<file path="src/rtl/ram_arb_pkg.sv">
// Shared types and defaults for the two-port RAM arbiter.
// Holds the width defaults, memory depth and FSM states.
package ram_arb_pkg;

  localparam int DATA_W_DEF = 8;
  localparam int ADDR_W_DEF = 4;
  localparam int DEPTH      = 2 ** ADDR_W_DEF;

  typedef enum logic [1:0] {
    IDLE = 2'd0,
    GNT0 = 2'd1,
    GNT1 = 2'd2
  } state_t;

endpackage

</file>
<file path="src/rtl/ram_port_arbiter_if.sv">
// Two requester ports sharing one RAM.
// master = requester side, slave = arbiter side.
interface ram_port_arbiter_if
  import ram_arb_pkg::*;
#(
  parameter int DATA_W = DATA_W_DEF,
  parameter int ADDR_W = ADDR_W_DEF
);

  logic              req_0;
  logic              wr_0;
  logic [ADDR_W-1:0] addr_0;
  logic [DATA_W-1:0] wdata_0;
  logic              gnt_0;
  logic              rvalid_0;
  logic [DATA_W-1:0] rdata_0;

  logic              req_1;
  logic              wr_1;
  logic [ADDR_W-1:0] addr_1;
  logic [DATA_W-1:0] wdata_1;
  logic              gnt_1;
  logic              rvalid_1;
  logic [DATA_W-1:0] rdata_1;

  modport master (
    output req_0, wr_0, addr_0, wdata_0,
    input  gnt_0, rvalid_0, rdata_0,
    output req_1, wr_1, addr_1, wdata_1,
    input  gnt_1, rvalid_1, rdata_1
  );

  modport slave (
    input  req_0, wr_0, addr_0, wdata_0,
    output gnt_0, rvalid_0, rdata_0,
    input  req_1, wr_1, addr_1, wdata_1,
    output gnt_1, rvalid_1, rdata_1
  );

endinterface

</file>
<file path="src/rtl/ram_port_arbiter_sp_ram.sv">
// Single-port RAM: synchronous write, registered read.
// Contents are intentionally not reset.
module sp_ram
  import ram_arb_pkg::*;
#(
  parameter int DATA_W = DATA_W_DEF,
  parameter int ADDR_W = ADDR_W_DEF,
  parameter int DEPTH  = 2 ** ADDR_W
) (
  input  logic              clk,
  input  logic              en,
  input  logic              we,
  input  logic [ADDR_W-1:0] addr,
  input  logic [DATA_W-1:0] wdata,
  output logic [DATA_W-1:0] q
);

  logic [DATA_W-1:0] mem [DEPTH];

  // Write or read the addressed word when enabled
  always_ff @(posedge clk) begin
    if (en) begin
      if (we) mem[addr] <= wdata;
      else    q         <= mem[addr];
    end
  end

endmodule

</file>
<file path="src/rtl/ram_port_arbiter.sv">
// Round-robin arbiter giving two ports access to one RAM.
// One GNT cycle per access; read data returns one cycle later.
module ram_port_arbiter
  import ram_arb_pkg::*;
#(
  parameter int DATA_W = DATA_W_DEF,
  parameter int ADDR_W = ADDR_W_DEF
) (
  input logic               clk,
  input logic               rst,
  ram_port_arbiter_if.slave bus
);

  state_t            state;
  state_t            state_nx;
  logic              ptr;

  logic              ram_en;
  logic              ram_we;
  logic [ADDR_W-1:0] ram_addr;
  logic [DATA_W-1:0] ram_wdata;
  logic [DATA_W-1:0] ram_q;

  logic              rv_0;
  logic              rv_1;
  logic [DATA_W-1:0] hold_0;
  logic [DATA_W-1:0] hold_1;

  // State register
  always_ff @(posedge clk or posedge rst) begin
    if (rst) state <= IDLE;
    else     state <= state_nx;
  end

  // Next-state: the granted port's own request is consumed
  always_comb begin
    state_nx = IDLE;
    unique case (state)
      IDLE: begin
        if (bus.req_0 && bus.req_1)
          state_nx = ptr ? GNT1 : GNT0;
        else if (bus.req_0)
          state_nx = GNT0;
        else if (bus.req_1)
          state_nx = GNT1;
        else
          state_nx = IDLE;
      end
      GNT0:    state_nx = bus.req_1 ? GNT1 : IDLE;
      GNT1:    state_nx = bus.req_0 ? GNT0 : IDLE;
      default: state_nx = IDLE;
    endcase
  end

  // Priority pointer flips to the port not just served
  always_ff @(posedge clk or posedge rst) begin
    if (rst) begin
      ptr <= 1'b0;
    end else begin
      if (state == GNT0) ptr <= 1'b1;
      if (state == GNT1) ptr <= 1'b0;
    end
  end

  // Mux the granted port onto the RAM
  always_comb begin
    ram_en    = 1'b0;
    ram_we    = 1'b0;
    ram_addr  = '0;
    ram_wdata = '0;
    unique case (state)
      GNT0: begin
        ram_en    = 1'b1;
        ram_we    = bus.wr_0;
        ram_addr  = bus.addr_0;
        ram_wdata = bus.wdata_0;
      end
      GNT1: begin
        ram_en    = 1'b1;
        ram_we    = bus.wr_1;
        ram_addr  = bus.addr_1;
        ram_wdata = bus.wdata_1;
      end
      default: ram_en = 1'b0;
    endcase
  end

  sp_ram #(
    .DATA_W (DATA_W),
    .ADDR_W (ADDR_W)
  ) u_ram (
    .clk   (clk),
    .en    (ram_en),
    .we    (ram_we),
    .addr  (ram_addr),
    .wdata (ram_wdata),
    .q     (ram_q)
  );

  // Read-valid pulse follows a read grant
  always_ff @(posedge clk or posedge rst) begin
    if (rst) begin
      rv_0 <= 1'b0;
      rv_1 <= 1'b0;
    end else begin
      rv_0 <= (state == GNT0) && !bus.wr_0;
      rv_1 <= (state == GNT1) && !bus.wr_1;
    end
  end

  // Per-port copy keeps rdata stable until that port reads again
  always_ff @(posedge clk or posedge rst) begin
    if (rst) begin
      hold_0 <= '0;
      hold_1 <= '0;
    end else begin
      if (rv_0) hold_0 <= ram_q;
      if (rv_1) hold_1 <= ram_q;
    end
  end

  assign bus.gnt_0    = (state == GNT0);
  assign bus.gnt_1    = (state == GNT1);
  assign bus.rvalid_0 = rv_0;
  assign bus.rvalid_1 = rv_1;
  assign bus.rdata_0  = rv_0 ? ram_q : hold_0;
  assign bus.rdata_1  = rv_1 ? ram_q : hold_1;

endmodule
</file>
<file path="src/flat_wrapper.sv">
// flat-port wrapper written by rule: the top's interface ports become plain ports
module ram_port_arbiter_flat import ram_arb_pkg::*;
#(
  parameter int DATA_W = DATA_W_DEF,
  parameter int ADDR_W = ADDR_W_DEF
)
  (clk, rst, bus_req_0, bus_wr_0, bus_addr_0, bus_wdata_0, bus_gnt_0, bus_rvalid_0, bus_rdata_0, bus_req_1, bus_wr_1, bus_addr_1, bus_wdata_1, bus_gnt_1, bus_rvalid_1, bus_rdata_1);
  ram_port_arbiter_if #(.DATA_W(DATA_W), .ADDR_W(ADDR_W)) bus_i ();
  input logic clk;
  input logic rst;
  input wire logic [$bits(bus_i.req_0)-1:0] bus_req_0;
  input wire logic [$bits(bus_i.wr_0)-1:0] bus_wr_0;
  input wire logic [$bits(bus_i.addr_0)-1:0] bus_addr_0;
  input wire logic [$bits(bus_i.wdata_0)-1:0] bus_wdata_0;
  output wire logic [$bits(bus_i.gnt_0)-1:0] bus_gnt_0;
  output wire logic [$bits(bus_i.rvalid_0)-1:0] bus_rvalid_0;
  output wire logic [$bits(bus_i.rdata_0)-1:0] bus_rdata_0;
  input wire logic [$bits(bus_i.req_1)-1:0] bus_req_1;
  input wire logic [$bits(bus_i.wr_1)-1:0] bus_wr_1;
  input wire logic [$bits(bus_i.addr_1)-1:0] bus_addr_1;
  input wire logic [$bits(bus_i.wdata_1)-1:0] bus_wdata_1;
  output wire logic [$bits(bus_i.gnt_1)-1:0] bus_gnt_1;
  output wire logic [$bits(bus_i.rvalid_1)-1:0] bus_rvalid_1;
  output wire logic [$bits(bus_i.rdata_1)-1:0] bus_rdata_1;
  assign bus_i.req_0 = bus_req_0;
  assign bus_i.wr_0 = bus_wr_0;
  assign bus_i.addr_0 = bus_addr_0;
  assign bus_i.wdata_0 = bus_wdata_0;
  assign bus_gnt_0 = bus_i.gnt_0;
  assign bus_rvalid_0 = bus_i.rvalid_0;
  assign bus_rdata_0 = bus_i.rdata_0;
  assign bus_i.req_1 = bus_req_1;
  assign bus_i.wr_1 = bus_wr_1;
  assign bus_i.addr_1 = bus_addr_1;
  assign bus_i.wdata_1 = bus_wdata_1;
  assign bus_gnt_1 = bus_i.gnt_1;
  assign bus_rvalid_1 = bus_i.rvalid_1;
  assign bus_rdata_1 = bus_i.rdata_1;
  ram_port_arbiter #(.DATA_W(DATA_W), .ADDR_W(ADDR_W)) u_core (.clk(clk), .rst(rst), .bus(bus_i));
endmodule
</file>
<file path="config.mk">
export PLATFORM = ihp-sg13g2
export DESIGN_NAME = ram_port_arbiter_flat
export DESIGN_NICKNAME = d
export VERILOG_FILES = /design/src/rtl/ram_arb_pkg.sv /design/src/rtl/ram_port_arbiter_if.sv /design/src/rtl/ram_port_arbiter_sp_ram.sv /design/src/rtl/ram_port_arbiter.sv /design/src/flat_wrapper.sv
export SDC_FILE = /design/constraint.sdc
export NUM_CORES = 1
export LEC_CHECK = 0
export BUFFER_PORTS_ARGS = -buffer_cell sg13g2_buf_2
export CORE_MARGIN = 20
export CORE_UTILIZATION = 64
export DETAILED_ROUTE_END_ITERATION = 16
export PLACE_DENSITY = 0.87
export SYNTH_ARGS = -nofsm -noshare
export SYNTH_HDL_FRONTEND = slang
export SYNTH_HIERARCHICAL = 1
export SYNTH_SLANG_ARGS = --single-unit
</file>
<file path="constraint.sdc">
create_clock -name clk -period 2.6 [get_ports clk]
set_input_delay 0.13 -clock clk [delete_from_list [all_inputs] [get_ports clk]]
set_output_delay 0.13 -clock clk [all_outputs]
set_load 0.1 [all_outputs]
</file>
==> run_results.csv, run 1 <==
group,metric,value,unit
run_status,outcome,"finished with violations",
run_status,failed_checks,"max-fanout violations",
place,port_buffers,49,
global_route,overflow,0,
die,core_region_area,0.0210,mm^2
clock_network,cts.root.buffer_cell,"sg13g2_buf_8",
clock_network,cts_buffers,49,
logic_synthesis,post-synth-top-count-cell,"sg13g2_mux2_1",
drt,via_per_inst,6.26,
clock_network,cts.reportedPaths.clkPinSlew,0.02,ns
place,gp_congestion,0.461,
layout,ant_cells,0,
logic_synthesis,yosysWarningCount,5,
setup_path,cpLargestDelayFamily,"simple AND/OR/NAND/NOR gates",
setup_path,timing.critical_path.cells,"nand2b_2, buf_1, buf_1, o21ai_1, nand2_1, nor2_1, nand2_1, nor2_1, mux2_1",
logic_synthesis,synth_seq_cells,157,
drt,detail_route.wirelength,25.2,mm
setup_path,worst_ep_required_time,2.85,ns
pwr,peakVddDrop,5110,uV
setup_path,reg2reg_from,"u_core/state[0]$_DFF_PP0_",
timing,final_min_period_over_clock_period,88.0,%
timing,timing.fmax,0.437,GHz
logic_synthesis,synth_ff_type,"sg13g2_dfrbpq_1",
drt,drc_errors,0,
die,die-height,187,um
place,dpl_worst_slack,0.414,ns
clock_network,post-cts-setup-buffer-count,0,
logic_synthesis,post_synth_instance_area,0.0137,mm^2
drt,pre_antenna_drt_iters,5,
drt,metal3RoutedLength,11.0,mm
clock_network,htree_levels,5,
logic_synthesis,synthCells,597,
logic_synthesis,post_synth_xor_area_fraction,0,%
timing,max-slew-margin-rel,72.4,%
hold_path,worstHoldPathType,"in -> async",
logic_synthesis,synth.avg_cell_area,23.0,um^2
clock_network,cts_hold_buffers,4,
setup_path,path_class,"reg -> reg",
timing,finalMaxSlewViolations,0,
setup_path,worst_setup_path_start_kind,"flop",
drt,final_antenna_net_count,0,
clock_network,postCtsResizedCells,0,
clock_network,cts_tree,"done",
die,io_pins,50,
logic_synthesis,synth_cell_types,30,
clock_network,cts.path.max_buffers,3,
setup_path,timing.critical_path.fanout_max,8,
logic_synthesis,synth_compound_gate_area_share,3.97,%
logic_synthesis,simple_logic_cell_fraction_of_the_synthesized_area,8.56,%
die,tap_cells,0,
logic_synthesis,synthDominantAreaCellType,"sg13g2_dfrbpq_1",
timing,hold_viol,0,
timing,timing.hold.ws,0.107,ns
setup_path,reg2reg_to,"u_core/u_ram/mem[14][2]$_DFFE_PP_",
die,die_area,0.0348,mm^2
timing,final_setup_skew,0.0117,ns
run,drv.max_cap_violation_count,0,
drt,number_of_drc_markers_after_the_initial_detailed_route_iteration,323,
timing,post-route-min-period,2.29,ns
die,die_x,187,um
logic_synthesis,synth_comb_area_leader,"multiplexers",
place,dp.final_hpwl,17.8,mm
layout,post_route_cells_drive_above_1_share,12.8,%
logic_synthesis,yosys-mux-area-fraction,25.5,%
drt,route.detailed.wl_per_inst,30.5,um
drt,route.layer.metal2.wl,13.0,mm
pwr,p_per_area,499,mW/mm^2
die,std_cell_rows,38,
clock_network,clk_sink_count,157,
setup_path,critPathArrivalTime,2.53,ns
setup_path,critical_path.max_stage_delay,0.55,ns
global_route,antenna_violations_before_repair,0,
timing,setup_viol,0,
timing,fin_tns_setup,0,ns
drt,routed-wl-metal4,1.22,mm
logic_synthesis,synth_area_leaders,"sg13g2_dfrbpq_1 56%, sg13g2_mux2_1 23%, sg13g2_mux4_1 2.2%, sg13g2_o21ai_1 2.2%, sg13g2_nand2b_1 2.0%",
die,initial_core_util,65.5,%
global_route,number_of_global_route_vias_before_repair,5410,
setup_path,critPathBufInv,2,
global_route,grt_usage,9.81,%
layout,syn_to_final_growth,19.2,%
logic_synthesis,synthTopCellsByCount,"176 x sg13g2_mux2_1, 157 x sg13g2_dfrbpq_1, 33 x sg13g2_o21ai_1",
global_route,grt_first_pass_wirelength,38.2,mm
global_route,grt_max_degree,17,
timing,final.setup.worst_slack,0.312,ns
layout,stdcell_area,0.0164,mm^2
drt,vias,5183,
timing,drv_fanout,1,
place,post_dp_cell_area,0.0148,mm^2
pwr,power.total,8.17,mW
layout,final_nets,857,
logic_synthesis,post-synth-top-area-fraction,56.0,%
setup_path,critical_path.slowest_cell,"sg13g2_nor2_1",
setup_path,ff2ff_setup_slack,0.31,ns
logic_synthesis,synth-seq-area-share,56.0,%
timing,setup_repair_after_global_routing_missed_its_margin,"no",
clock_network,clk_latency,0.37,ns
setup_path,number_of_cells_traversed_by_the_worst_register_to_register_path,9,
timing,tightestPinTransition,0.692,ns
setup_path,timing.critical_path.to_type,"flop",
pwr,leakagePower,425,nW
-- layout make-up --
cell class / instances / area, um^2
Sequential cell: 157 / 7690
Multi-Input combinational cell: 364 / 5220
Fill cell: 695 / 4580
Clock buffer: 49 / 1500
Tie cell: 136 / 987
Timing Repair Buffer: 102 / 869
Inverter: 17 / 92.5
Clock inverter: 3 / 16.3
-- layout by cell type, fill, tap and decap left out, drive strengths merged --
| cell type | instances |
|---|---|
| mux2 | 176 |
| dfrbpq | 157 |
| buf | 147 |
| tiehi | 136 |
| o21ai | 33 |
| nand2b | 31 |
| inv | 20 |
| nor2 | 20 |
| nand3 | 17 |
| nand2 | 16 |
| nand3b | 14 |
| a22oi | 12 |
| mux4 | 8 |
| nor2b | 6 |
| a21oi | 5 |
| nand4 | 5 |
| nor3 | 5 |
| dlygate4sd3 | 4 |
| and2 | 4 |
| or2 | 4 |
| a221oi | 4 |
| nor4 | 3 |
| a21o | 1 |
-- layer usage --
metal,vias to the layer above,GRT usage (%),part of all wire (%)
Metal5,-,0,0
Metal4,0,0.131,4.8
Metal3,185,14.9,43
Metal2,2432,25.4,52
Metal1,2566,-,-
-- registers in the layout, indices dropped and copies added, names as in the netlist --
| name | count |
|---|---|
| u_core/bus.rvalid_0 | 1 |
| u_core/bus.rvalid_1 | 1 |
| u_core/hold_0 | 8 |
| u_core/hold_1 | 8 |
| u_core/ptr | 1 |
| u_core/state | 2 |
| u_core/u_ram/mem | 128 |
| u_core/u_ram/q | 8 |
-- worst max path at each step --
stage,depth (start not counted),slack (ns),end,from
after global placement,7,0.51,u_core/u_ram/mem[14][1]$_DFFE_PP_,u_core/state[0]$_DFF_PP0_
after global routing,9,0.21,u_core/u_ram/mem[14][2]$_DFFE_PP_,u_core/state[0]$_DFF_PP0_
after floorplan,10,1.08,u_core/u_ram/mem[1][1]$_DFFE_PP_,u_core/state[0]$_DFF_PP0_
after CTS,9,0.40,u_core/u_ram/mem[14][2]$_DFFE_PP_,u_core/state[0]$_DFF_PP0_
after detailed placement,7,0.41,u_core/u_ram/mem[11][7]$_DFFE_PP_,u_core/state[0]$_DFF_PP0_
final,9,0.31,u_core/u_ram/mem[14][2]$_DFFE_PP_,u_core/state[0]$_DFF_PP0_
-- metrics by stage --
step	utilization (%)	instances
2_1_floorplan	-	732
3_3_place_gp	70.6	772
3_5_place_dp	70.6	772
4_1_cts	78.2	828
5_1_grt	78.2	828
6_report	78.2	828
-- worst reg2reg max path, stage delays in order, from the launching register on --
cell	delay, ns
sg13g2_dfrbpq_1	0.17
sg13g2_nand2b_2	0.13
sg13g2_buf_1	0.15
sg13g2_buf_1	0.16
sg13g2_o21ai_1	0.30
sg13g2_nand2_1	0.21
sg13g2_nor2_1	0.09
sg13g2_nand2_1	0.11
sg13g2_nor2_1	0.55
sg13g2_mux2_1	0.28
-- power by group --
part / switching, mW / internal (mW)
clock network: 0.795 / 1.83
registers: 0.155 / 3.87
logic: 0.953 / 0.575
-- logic make-up (layout without fill, tap and decap cells) --
family | Yosys count | after routing
flops | 157 | 157
other cells | 1 | 136
buf+inv | 75 | 171
mux | 184 | 184
compound gates | 55 | 55
simple gates | 125 | 125
Power figures use the tool's default switching activity.
==> inputs of run 2 (changes only) <==
--- a/config.mk
+++ b/config.mk
@@ -9,7 +9,7 @@
 export CORE_MARGIN = 20
 export CORE_UTILIZATION = 64
 export DETAILED_ROUTE_END_ITERATION = 16
-export PLACE_DENSITY = 0.87
+export PLACE_DENSITY_LB_ADDON = 0.15
 export SYNTH_ARGS = -nofsm -noshare
 export SYNTH_HDL_FRONTEND = slang
 export SYNTH_HIERARCHICAL = 1
==> run 2 against run 1 <==
The flow still finishes with violations (max-fanout violations). Clock skew up 0.0012 ns. Maximum frequency up 7.3%. Flip-flop and latch count unchanged.
==> run_results.csv, run 2 (synthesis results as in run 1) <==
group,metric,value,unit
run_status,outcome,"finished with violations",
run_status,failed_checks,"max-fanout violations",
layout,syn_to_final_growth,20.1,%
setup_path,ff2ff_setup_slack,0.47,ns
layout,registers.top_by_ff_count,"u_core/u_ram/mem",
pwr,combinationalPowerShare,18.5,%
clock_network,htree_levels,5,
timing,fin_tns_setup,0,ns
clock_network,cts_buffers,49,
place,gp_congestion,0.459,
setup_path,critPathArrivalTime,2.39,ns
drt,vias,5130,
setup_path,critical-path-top-cell-by-count,"sg13g2_buf_1",
pwr,p_per_area,496,mW/mm^2
timing,max-slew-margin-rel,78.1,%
setup_path,worst_ep_required_time,2.86,ns
global_route,grt_first_pass_wirelength,38.5,mm
clock_network,cts.root.buffer_cell,"sg13g2_buf_8",
die,initial_core_util,65.5,%
layout,mostFrequentLayoutCells,"176 x sg13g2_mux2_1, 157 x sg13g2_dfrbpq_1, 136 x sg13g2_tiehi, 63 x sg13g2_buf_1, 49 x sg13g2_buf_2",
drt,detail_route.wirelength,24.6,mm
setup_path,timing.critical_path.to_type,"flop",
run,drv.max_cap_violation_count,0,
clock_network,clk_sink_count,157,
layout,fillerInstances,778,
clock_network,postCtsResizedCells,0,
setup_path,worst_setup_path_start_kind,"flop",
setup_path,timing.critical_path.fanout_max,8,
clock_network,cts_hold_buffers,5,
layout,largest_register_ffs,128,
timing,timing.fmax,0.469,GHz
place,port_buffers,49,
pwr,peakVddDrop,6690,uV
layout,ant_cells,0,
timing,hold_viol,0,
timing,post-route-min-period,2.13,ns
die,io_pins,50,
pwr,sequentialPowerShare,49.1,%
timing,drv_fanout,1,
timing,final_setup_skew,0.0129,ns
place,dp.final_hpwl,17.9,mm
setup_path,critical_path.slowest_cell,"sg13g2_o21ai_1",
layout,post_route_cells_drive_above_1_share,12.3,%
drt,drc_errors,0,
timing,final_min_period_over_clock_period,82.0,%
place,dp_cells,786,
drt,via_per_inst,6.09,
setup_path,critical_path.max_stage_delay,0.31,ns
hold_path,worstHoldPathType,"in -> async",
global_route,antenna_violations_before_repair,0,
drt,number_of_drc_markers_after_the_initial_detailed_route_iteration,281,
die,core_region_area,0.0210,mm^2
pwr,total_switching_power,1.90,mW
drt,pre_antenna_drt_iters,4,
pwr,power.share.clock,32.3,%
timing,setup_repair_after_global_routing_missed_its_margin,"no",
setup_path,timing.critical_path.cells,"buf_1, nand2b_2, o21ai_1, buf_1, buf_1, buf_1, mux2_1, a22oi_1, or2_1, nand3_1, mux2_1",
layout,final_nets,872,
setup_path,path_class,"reg -> reg",
global_route,grt_max_degree,17,
die,die-height,187,um
timing,timing.hold.ws,0.0928,ns
timing,finalMaxSlewViolations,0,
layout,finalNonFillerCells,843,
global_route,number_of_global_route_vias_before_repair,5525,
clock_network,cts.reportedPaths.clkPinSlew,0.03,ns
layout,mostFrequentLayoutCell,"sg13g2_mux2_1",
global_route,grt_usage,9.82,%
pwr,switching_share,23.2,%
global_route,overflow,0,
die,die_area,0.0348,mm^2
clock_network,cts.path.max_buffers,3,
die,std_cell_rows,38,
clock_network,cts_tree,"done",
clock_network,post-cts-setup-buffer-count,0,
die,die_x,187,um
timing,setup_viol,0,
pwr,leakagePower,402,nW
die,tap_cells,0,
pwr,intPower,6.27,mW
timing,tightestPinTransition,0.548,ns
clock_network,clk_latency,0.37,ns
drt,route.detailed.wl_per_inst,29.2,um
drt,final_antenna_net_count,0,
-- run 2: changes by cell type in the layout (fill, tap and decap cells not counted) --
| cell | delta |
|---|---|
| sg13g2_buf_2 | -2 |
| sg13g2_dlygate4sd3_1 | +1 |
| sg13g2_buf_1 | +16 |
-- run 2: routing by layer --
layer	part of all wire [%]	global-route usage, %	wire [um]
Metal5	0.0081	0	2
Metal4	3.4	0.444	841
Metal2	50	23.9	12400
Metal3	46	15.9	11300
-- run 2: power by group through the flow --
stage / clock network (mW) / registers, mW / logic [mW]
2_1_floorplan: 0 / 3.99 / 1.23
3_3_place_gp: 0 / 4.03 / 1.46
3_5_place_dp: 0 / 4.05 / 1.49
4_1_cts: 2.65 / 4.02 / 1.51
5_1_grt: 2.77 / 4.05 / 1.62
6_report: 2.64 / 4.02 / 1.52
-- run 2: per-stage QoR --
step / area [um^2] / power, mW / util (%) / setup slack (ns)
floorplan: 14700 / 5.22 / - / 1.08
global placement: 14900 / 5.49 / 71.1 / 0.666
detailed placement: 14900 / 5.53 / 71.1 / 0.522
CTS: 16500 / 8.18 / 78.7 / 0.491
global route: 16500 / 8.43 / 78.7 / 0.278
finish: 16500 / 8.18 / 78.7 / 0.468
-- run 2: final cells by class --
type	instances	area [um^2]	share of cell area, %
clock buffer	49	1500	9.12
clock inverter	3	16.3	0.0990
inverter	17	92.5	0.561
multi-input combinational	364	5220	31.6
sequential	157	7690	46.6
tie	136	987	5.98
timing repair buffer	117	983	5.96
-- run 2: worst max-delay path, delay by kind of cell (launching register included) --
kind	cells	cell delay, ns
buffers and inverters	4	0.77
AO/OA/AOI/OAI	2	0.41
AND/OR/NAND/NOR	3	0.31
multiplexers	2	0.31
flip-flops	1	0.22
-- run 2: final timing paths --
kind	from	end	cells past startpoint
worst max-delay path	u_core/state[1]$_DFF_PP0_	u_core/u_ram/q[1]$_DFFE_PP_	11
worst min-delay path	rst	u_core/hold_1[2]$_DFF_PP0_	2
worst max register to register	u_core/state[1]$_DFF_PP0_	u_core/u_ram/q[1]$_DFFE_PP_	11
worst min register to register	u_core/u_ram/mem[7][7]$_DFFE_PP_	u_core/u_ram/mem[7][7]$_DFFE_PP_	1
max in group asynchronous	rst	u_core/hold_0[6]$_DFF_PP0_	3
min in group clk	bus_wdata_0[4]	u_core/u_ram/mem[13][4]$_DFFE_PP_	4
==> inputs of run 3 (changes only) <==
--- a/config.mk
+++ b/config.mk
@@ -7,7 +7,7 @@
 export LEC_CHECK = 0
 export BUFFER_PORTS_ARGS = -buffer_cell sg13g2_buf_2
 export CORE_MARGIN = 20
-export CORE_UTILIZATION = 64
+export CORE_UTILIZATION = 60
 export DETAILED_ROUTE_END_ITERATION = 16
 export PLACE_DENSITY_LB_ADDON = 0.15
 export SYNTH_ARGS = -nofsm -noshare
==> constraint.sdc (replaced) <==
create_clock -name clk -period 2 [get_ports clk]
set_input_delay 0.1 -clock clk [delete_from_list [all_inputs] [get_ports clk]]
set_output_delay 0.1 -clock clk [all_outputs]
set_load 0.1 [all_outputs]
==> run 3 against run 2 <==
The flow still finishes with violations (max-fanout violations). Worst hold slack got worse by 0.023 ns. Sequential power up 30%. Global-route usage shrank 0.58 points. Register-to-register slack got worse by 0.45 ns. Sequential share of layout area shrank 0.47 points. Critical endpoint is now u_core/u_ram/mem[7][0]$_DFFE_PP_. Largest power group unchanged.
==> run_results.csv, run 3 (synthesis results as in run 1) <==
group,metric,value,unit
drt,final_antenna_net_count,0,
die,core_region_area,0.0222,mm^2
timing,post-route-min-period,1.98,ns
pwr,power.share.clock,32.0,%
clock_network,cts.root.buffer_cell,"sg13g2_buf_8",
setup_path,critPathArrivalTime,2.22,ns
global_route,number_of_global_route_vias_before_repair,5410,
place,post_dp_cell_area,0.0150,mm^2
drt,route.detailed.wl_per_inst,29.1,um
setup_path,worst_setup_path_start_kind,"flop",
timing,tightestPinTransition,0.596,ns
timing,timing.hold.ws,0.0696,ns
layout,sequential_cell_area,0.00769,mm^2
timing,final.setup.worst_slack,0.0160,ns
place,port_buffers,49,
setup_path,setup.worst_path.end,"u_core/u_ram/mem[7][0]$_DFFE_PP_",
layout,mostFrequentLayoutCell,"sg13g2_mux2_1",
clock_network,cts_buffers,49,
pwr,switching_share,23.3,%
timing,max-slew-margin-rel,76.2,%
layout,registers.top_by_ff_count,"u_core/u_ram/mem",
setup_path,reg2reg_to,"u_core/u_ram/mem[7][0]$_DFFE_PP_",
layout,fillerInstances,878,
timing,timing.fmax,0.504,GHz
run_status,failed_checks,"max-fanout violations",
clock_network,clk_latency,0.37,ns
clock_network,cts_tree,"done",
drt,via_per_inst,5.99,
pwr,total_switching_power,2.49,mW
pwr,power.total,10.7,mW
clock_network,htree_levels,5,
place,gp_congestion,0.538,
hold_path,worstHoldPathType,"in -> async",
global_route,grt_first_pass_wirelength,38.0,mm
clock_network,cts.reportedPaths.clkPinSlew,0.02,ns
global_route,grt_usage,9.23,%
pwr,peakVddDrop,4850,uV
die,std_cell_rows,39,
timing,final_min_period_over_clock_period,99.2,%
setup_path,ff2ff_setup_slack,0.02,ns
pwr,leakagePower,472,nW
drt,detail_route.wirelength,25.0,mm
setup_path,path_class,"reg -> reg",
die,initial_core_util,61.8,%
layout,stdcell_area,0.0167,mm^2
layout,mostFrequentLayoutCells,"176 x sg13g2_mux2_1, 157 x sg13g2_dfrbpq_1, 136 x sg13g2_tiehi, 63 x sg13g2_buf_2, 62 x sg13g2_buf_1",
run,drv.max_cap_violation_count,0,
die,io_pins,50,
global_route,overflow,0,
drt,number_of_drc_markers_after_the_initial_detailed_route_iteration,308,
setup_path,number_of_cells_traversed_by_the_worst_register_to_register_path,8,
drt,pre_antenna_drt_iters,4,
clock_network,clk_sink_count,157,
global_route,grt_max_degree,17,
timing,final_setup_skew,0.00556,ns
setup_path,reg2reg_from,"u_core/state[0]$_DFF_PP0_",
place,dp.final_hpwl,18.1,mm
layout,syn_to_final_growth,21.3,%
timing,drv_fanout,1,
setup_path,worst_ep_required_time,2.24,ns
place,dpl_worst_slack,0.0966,ns
global_route,antenna_violations_before_repair,0,
timing,hold_viol,0,
die,die-height,191,um
layout,final_nets,888,
layout,post_route_cells_drive_above_1_share,14.2,%
pwr,sequentialPowerShare,49.0,%
pwr,p_per_area,640,mW/mm^2
setup_path,timing.critical_path.to_type,"flop",
die,die_x,191,um
pwr,intPower,8.18,mW
pwr,combinationalPowerShare,19.0,%
layout,largest_register_ffs,128,
timing,fin_tns_setup,0,ns
timing,setup_viol,0,
layout,multi_input_combinational_cell_area,0.00522,mm^2
die,tap_cells,0,
run_status,outcome,"finished with violations",
die,die_area,0.0366,mm^2
clock_network,cts.path.max_buffers,3,
setup_path,startpoint,"u_core/state[0]$_DFF_PP0_",
drt,vias,5145,
drt,drc_errors,0,
layout,ant_cells,0,
timing,finalMaxSlewViolations,0,
setup_path,timing.critical_path.fanout_max,8,
[run 3: layer usage]
metal   track usage (%)  up-vias  wire length, um
Metal5                0        -                3
Metal4            0.407        2              704
Metal3             14.9      124            11400
Metal2             22.5     2406            12900
Metal1                -     2613                -
[run 3: power groups by stage]
stage                     registers (mW)  clock network (mW)  logic (mW)
after CTS                           5.23                3.44        1.99
final                               5.23                3.42        2.02
after detailed placement            5.26                   0        1.96
after global placement              5.24                   0        1.93
after floorplan                     5.19                   0        1.60
after global routing                5.26                3.58        2.15
[run 3: timing repair]
item | CTS | global route
setup endpoints to repair | 0 | 28
hold buffers | 5 | 0
hold endpoints to repair | 4 | 0
resized for setup | 0 | 5
setup buffers | 0 | 7
[run 3: how the worst min path moves through the flow]
stage | startpoint | slack (ns) | endpoint
2_1_floorplan | bus_wr_0 | 0.16 | u_core/bus.rvalid_0$_DFF_PP0_
3_3_place_gp | bus_wr_0 | 0.23 | u_core/bus.rvalid_0$_DFF_PP0_
3_5_place_dp | bus_wr_0 | 0.23 | u_core/bus.rvalid_0$_DFF_PP0_
4_1_cts | rst | 0.04 | u_core/hold_0[0]$_DFF_PP0_
5_1_grt | rst | 0.05 | u_core/hold_0[0]$_DFF_PP0_
6_report | rst | 0.07 | u_core/hold_0[0]$_DFF_PP0_
[run 3: critical path: stages, from the launching register on]
cell and delay [ns]:
sg13g2_dfrbpq_1 0.22, sg13g2_nand2b_2 0.17, sg13g2_buf_1 0.15, sg13g2_o21ai_1 0.31
sg13g2_buf_1 0.15, sg13g2_nand4_1 0.25, sg13g2_nor2_1 0.10, sg13g2_buf_1 0.28
sg13g2_mux2_1 0.23
[run 3: stage by stage]
| stage | cells | utilization [%] |
|---|---|---|
| 3_3_place_gp | 795 | 67.4 |
| 4_1_cts | 852 | 74.7 |
| 2_1_floorplan | 732 | - |
| 3_5_place_dp | 795 | 67.4 |
| 5_1_grt | 859 | 75.0 |
| 6_report | 859 | 75.0 |
[run 3: area by class of cell]
type / count / share of cell area (%)
tie cells: 136 / 5.92
clock buffers: 49 / 9.03
repair buffers: 133 / 6.88
clock inverters: 3 / 0.0980
multi-input cells: 364 / 31.4
inverters: 17 / 0.555
flip-flops and latches: 157 / 46.2
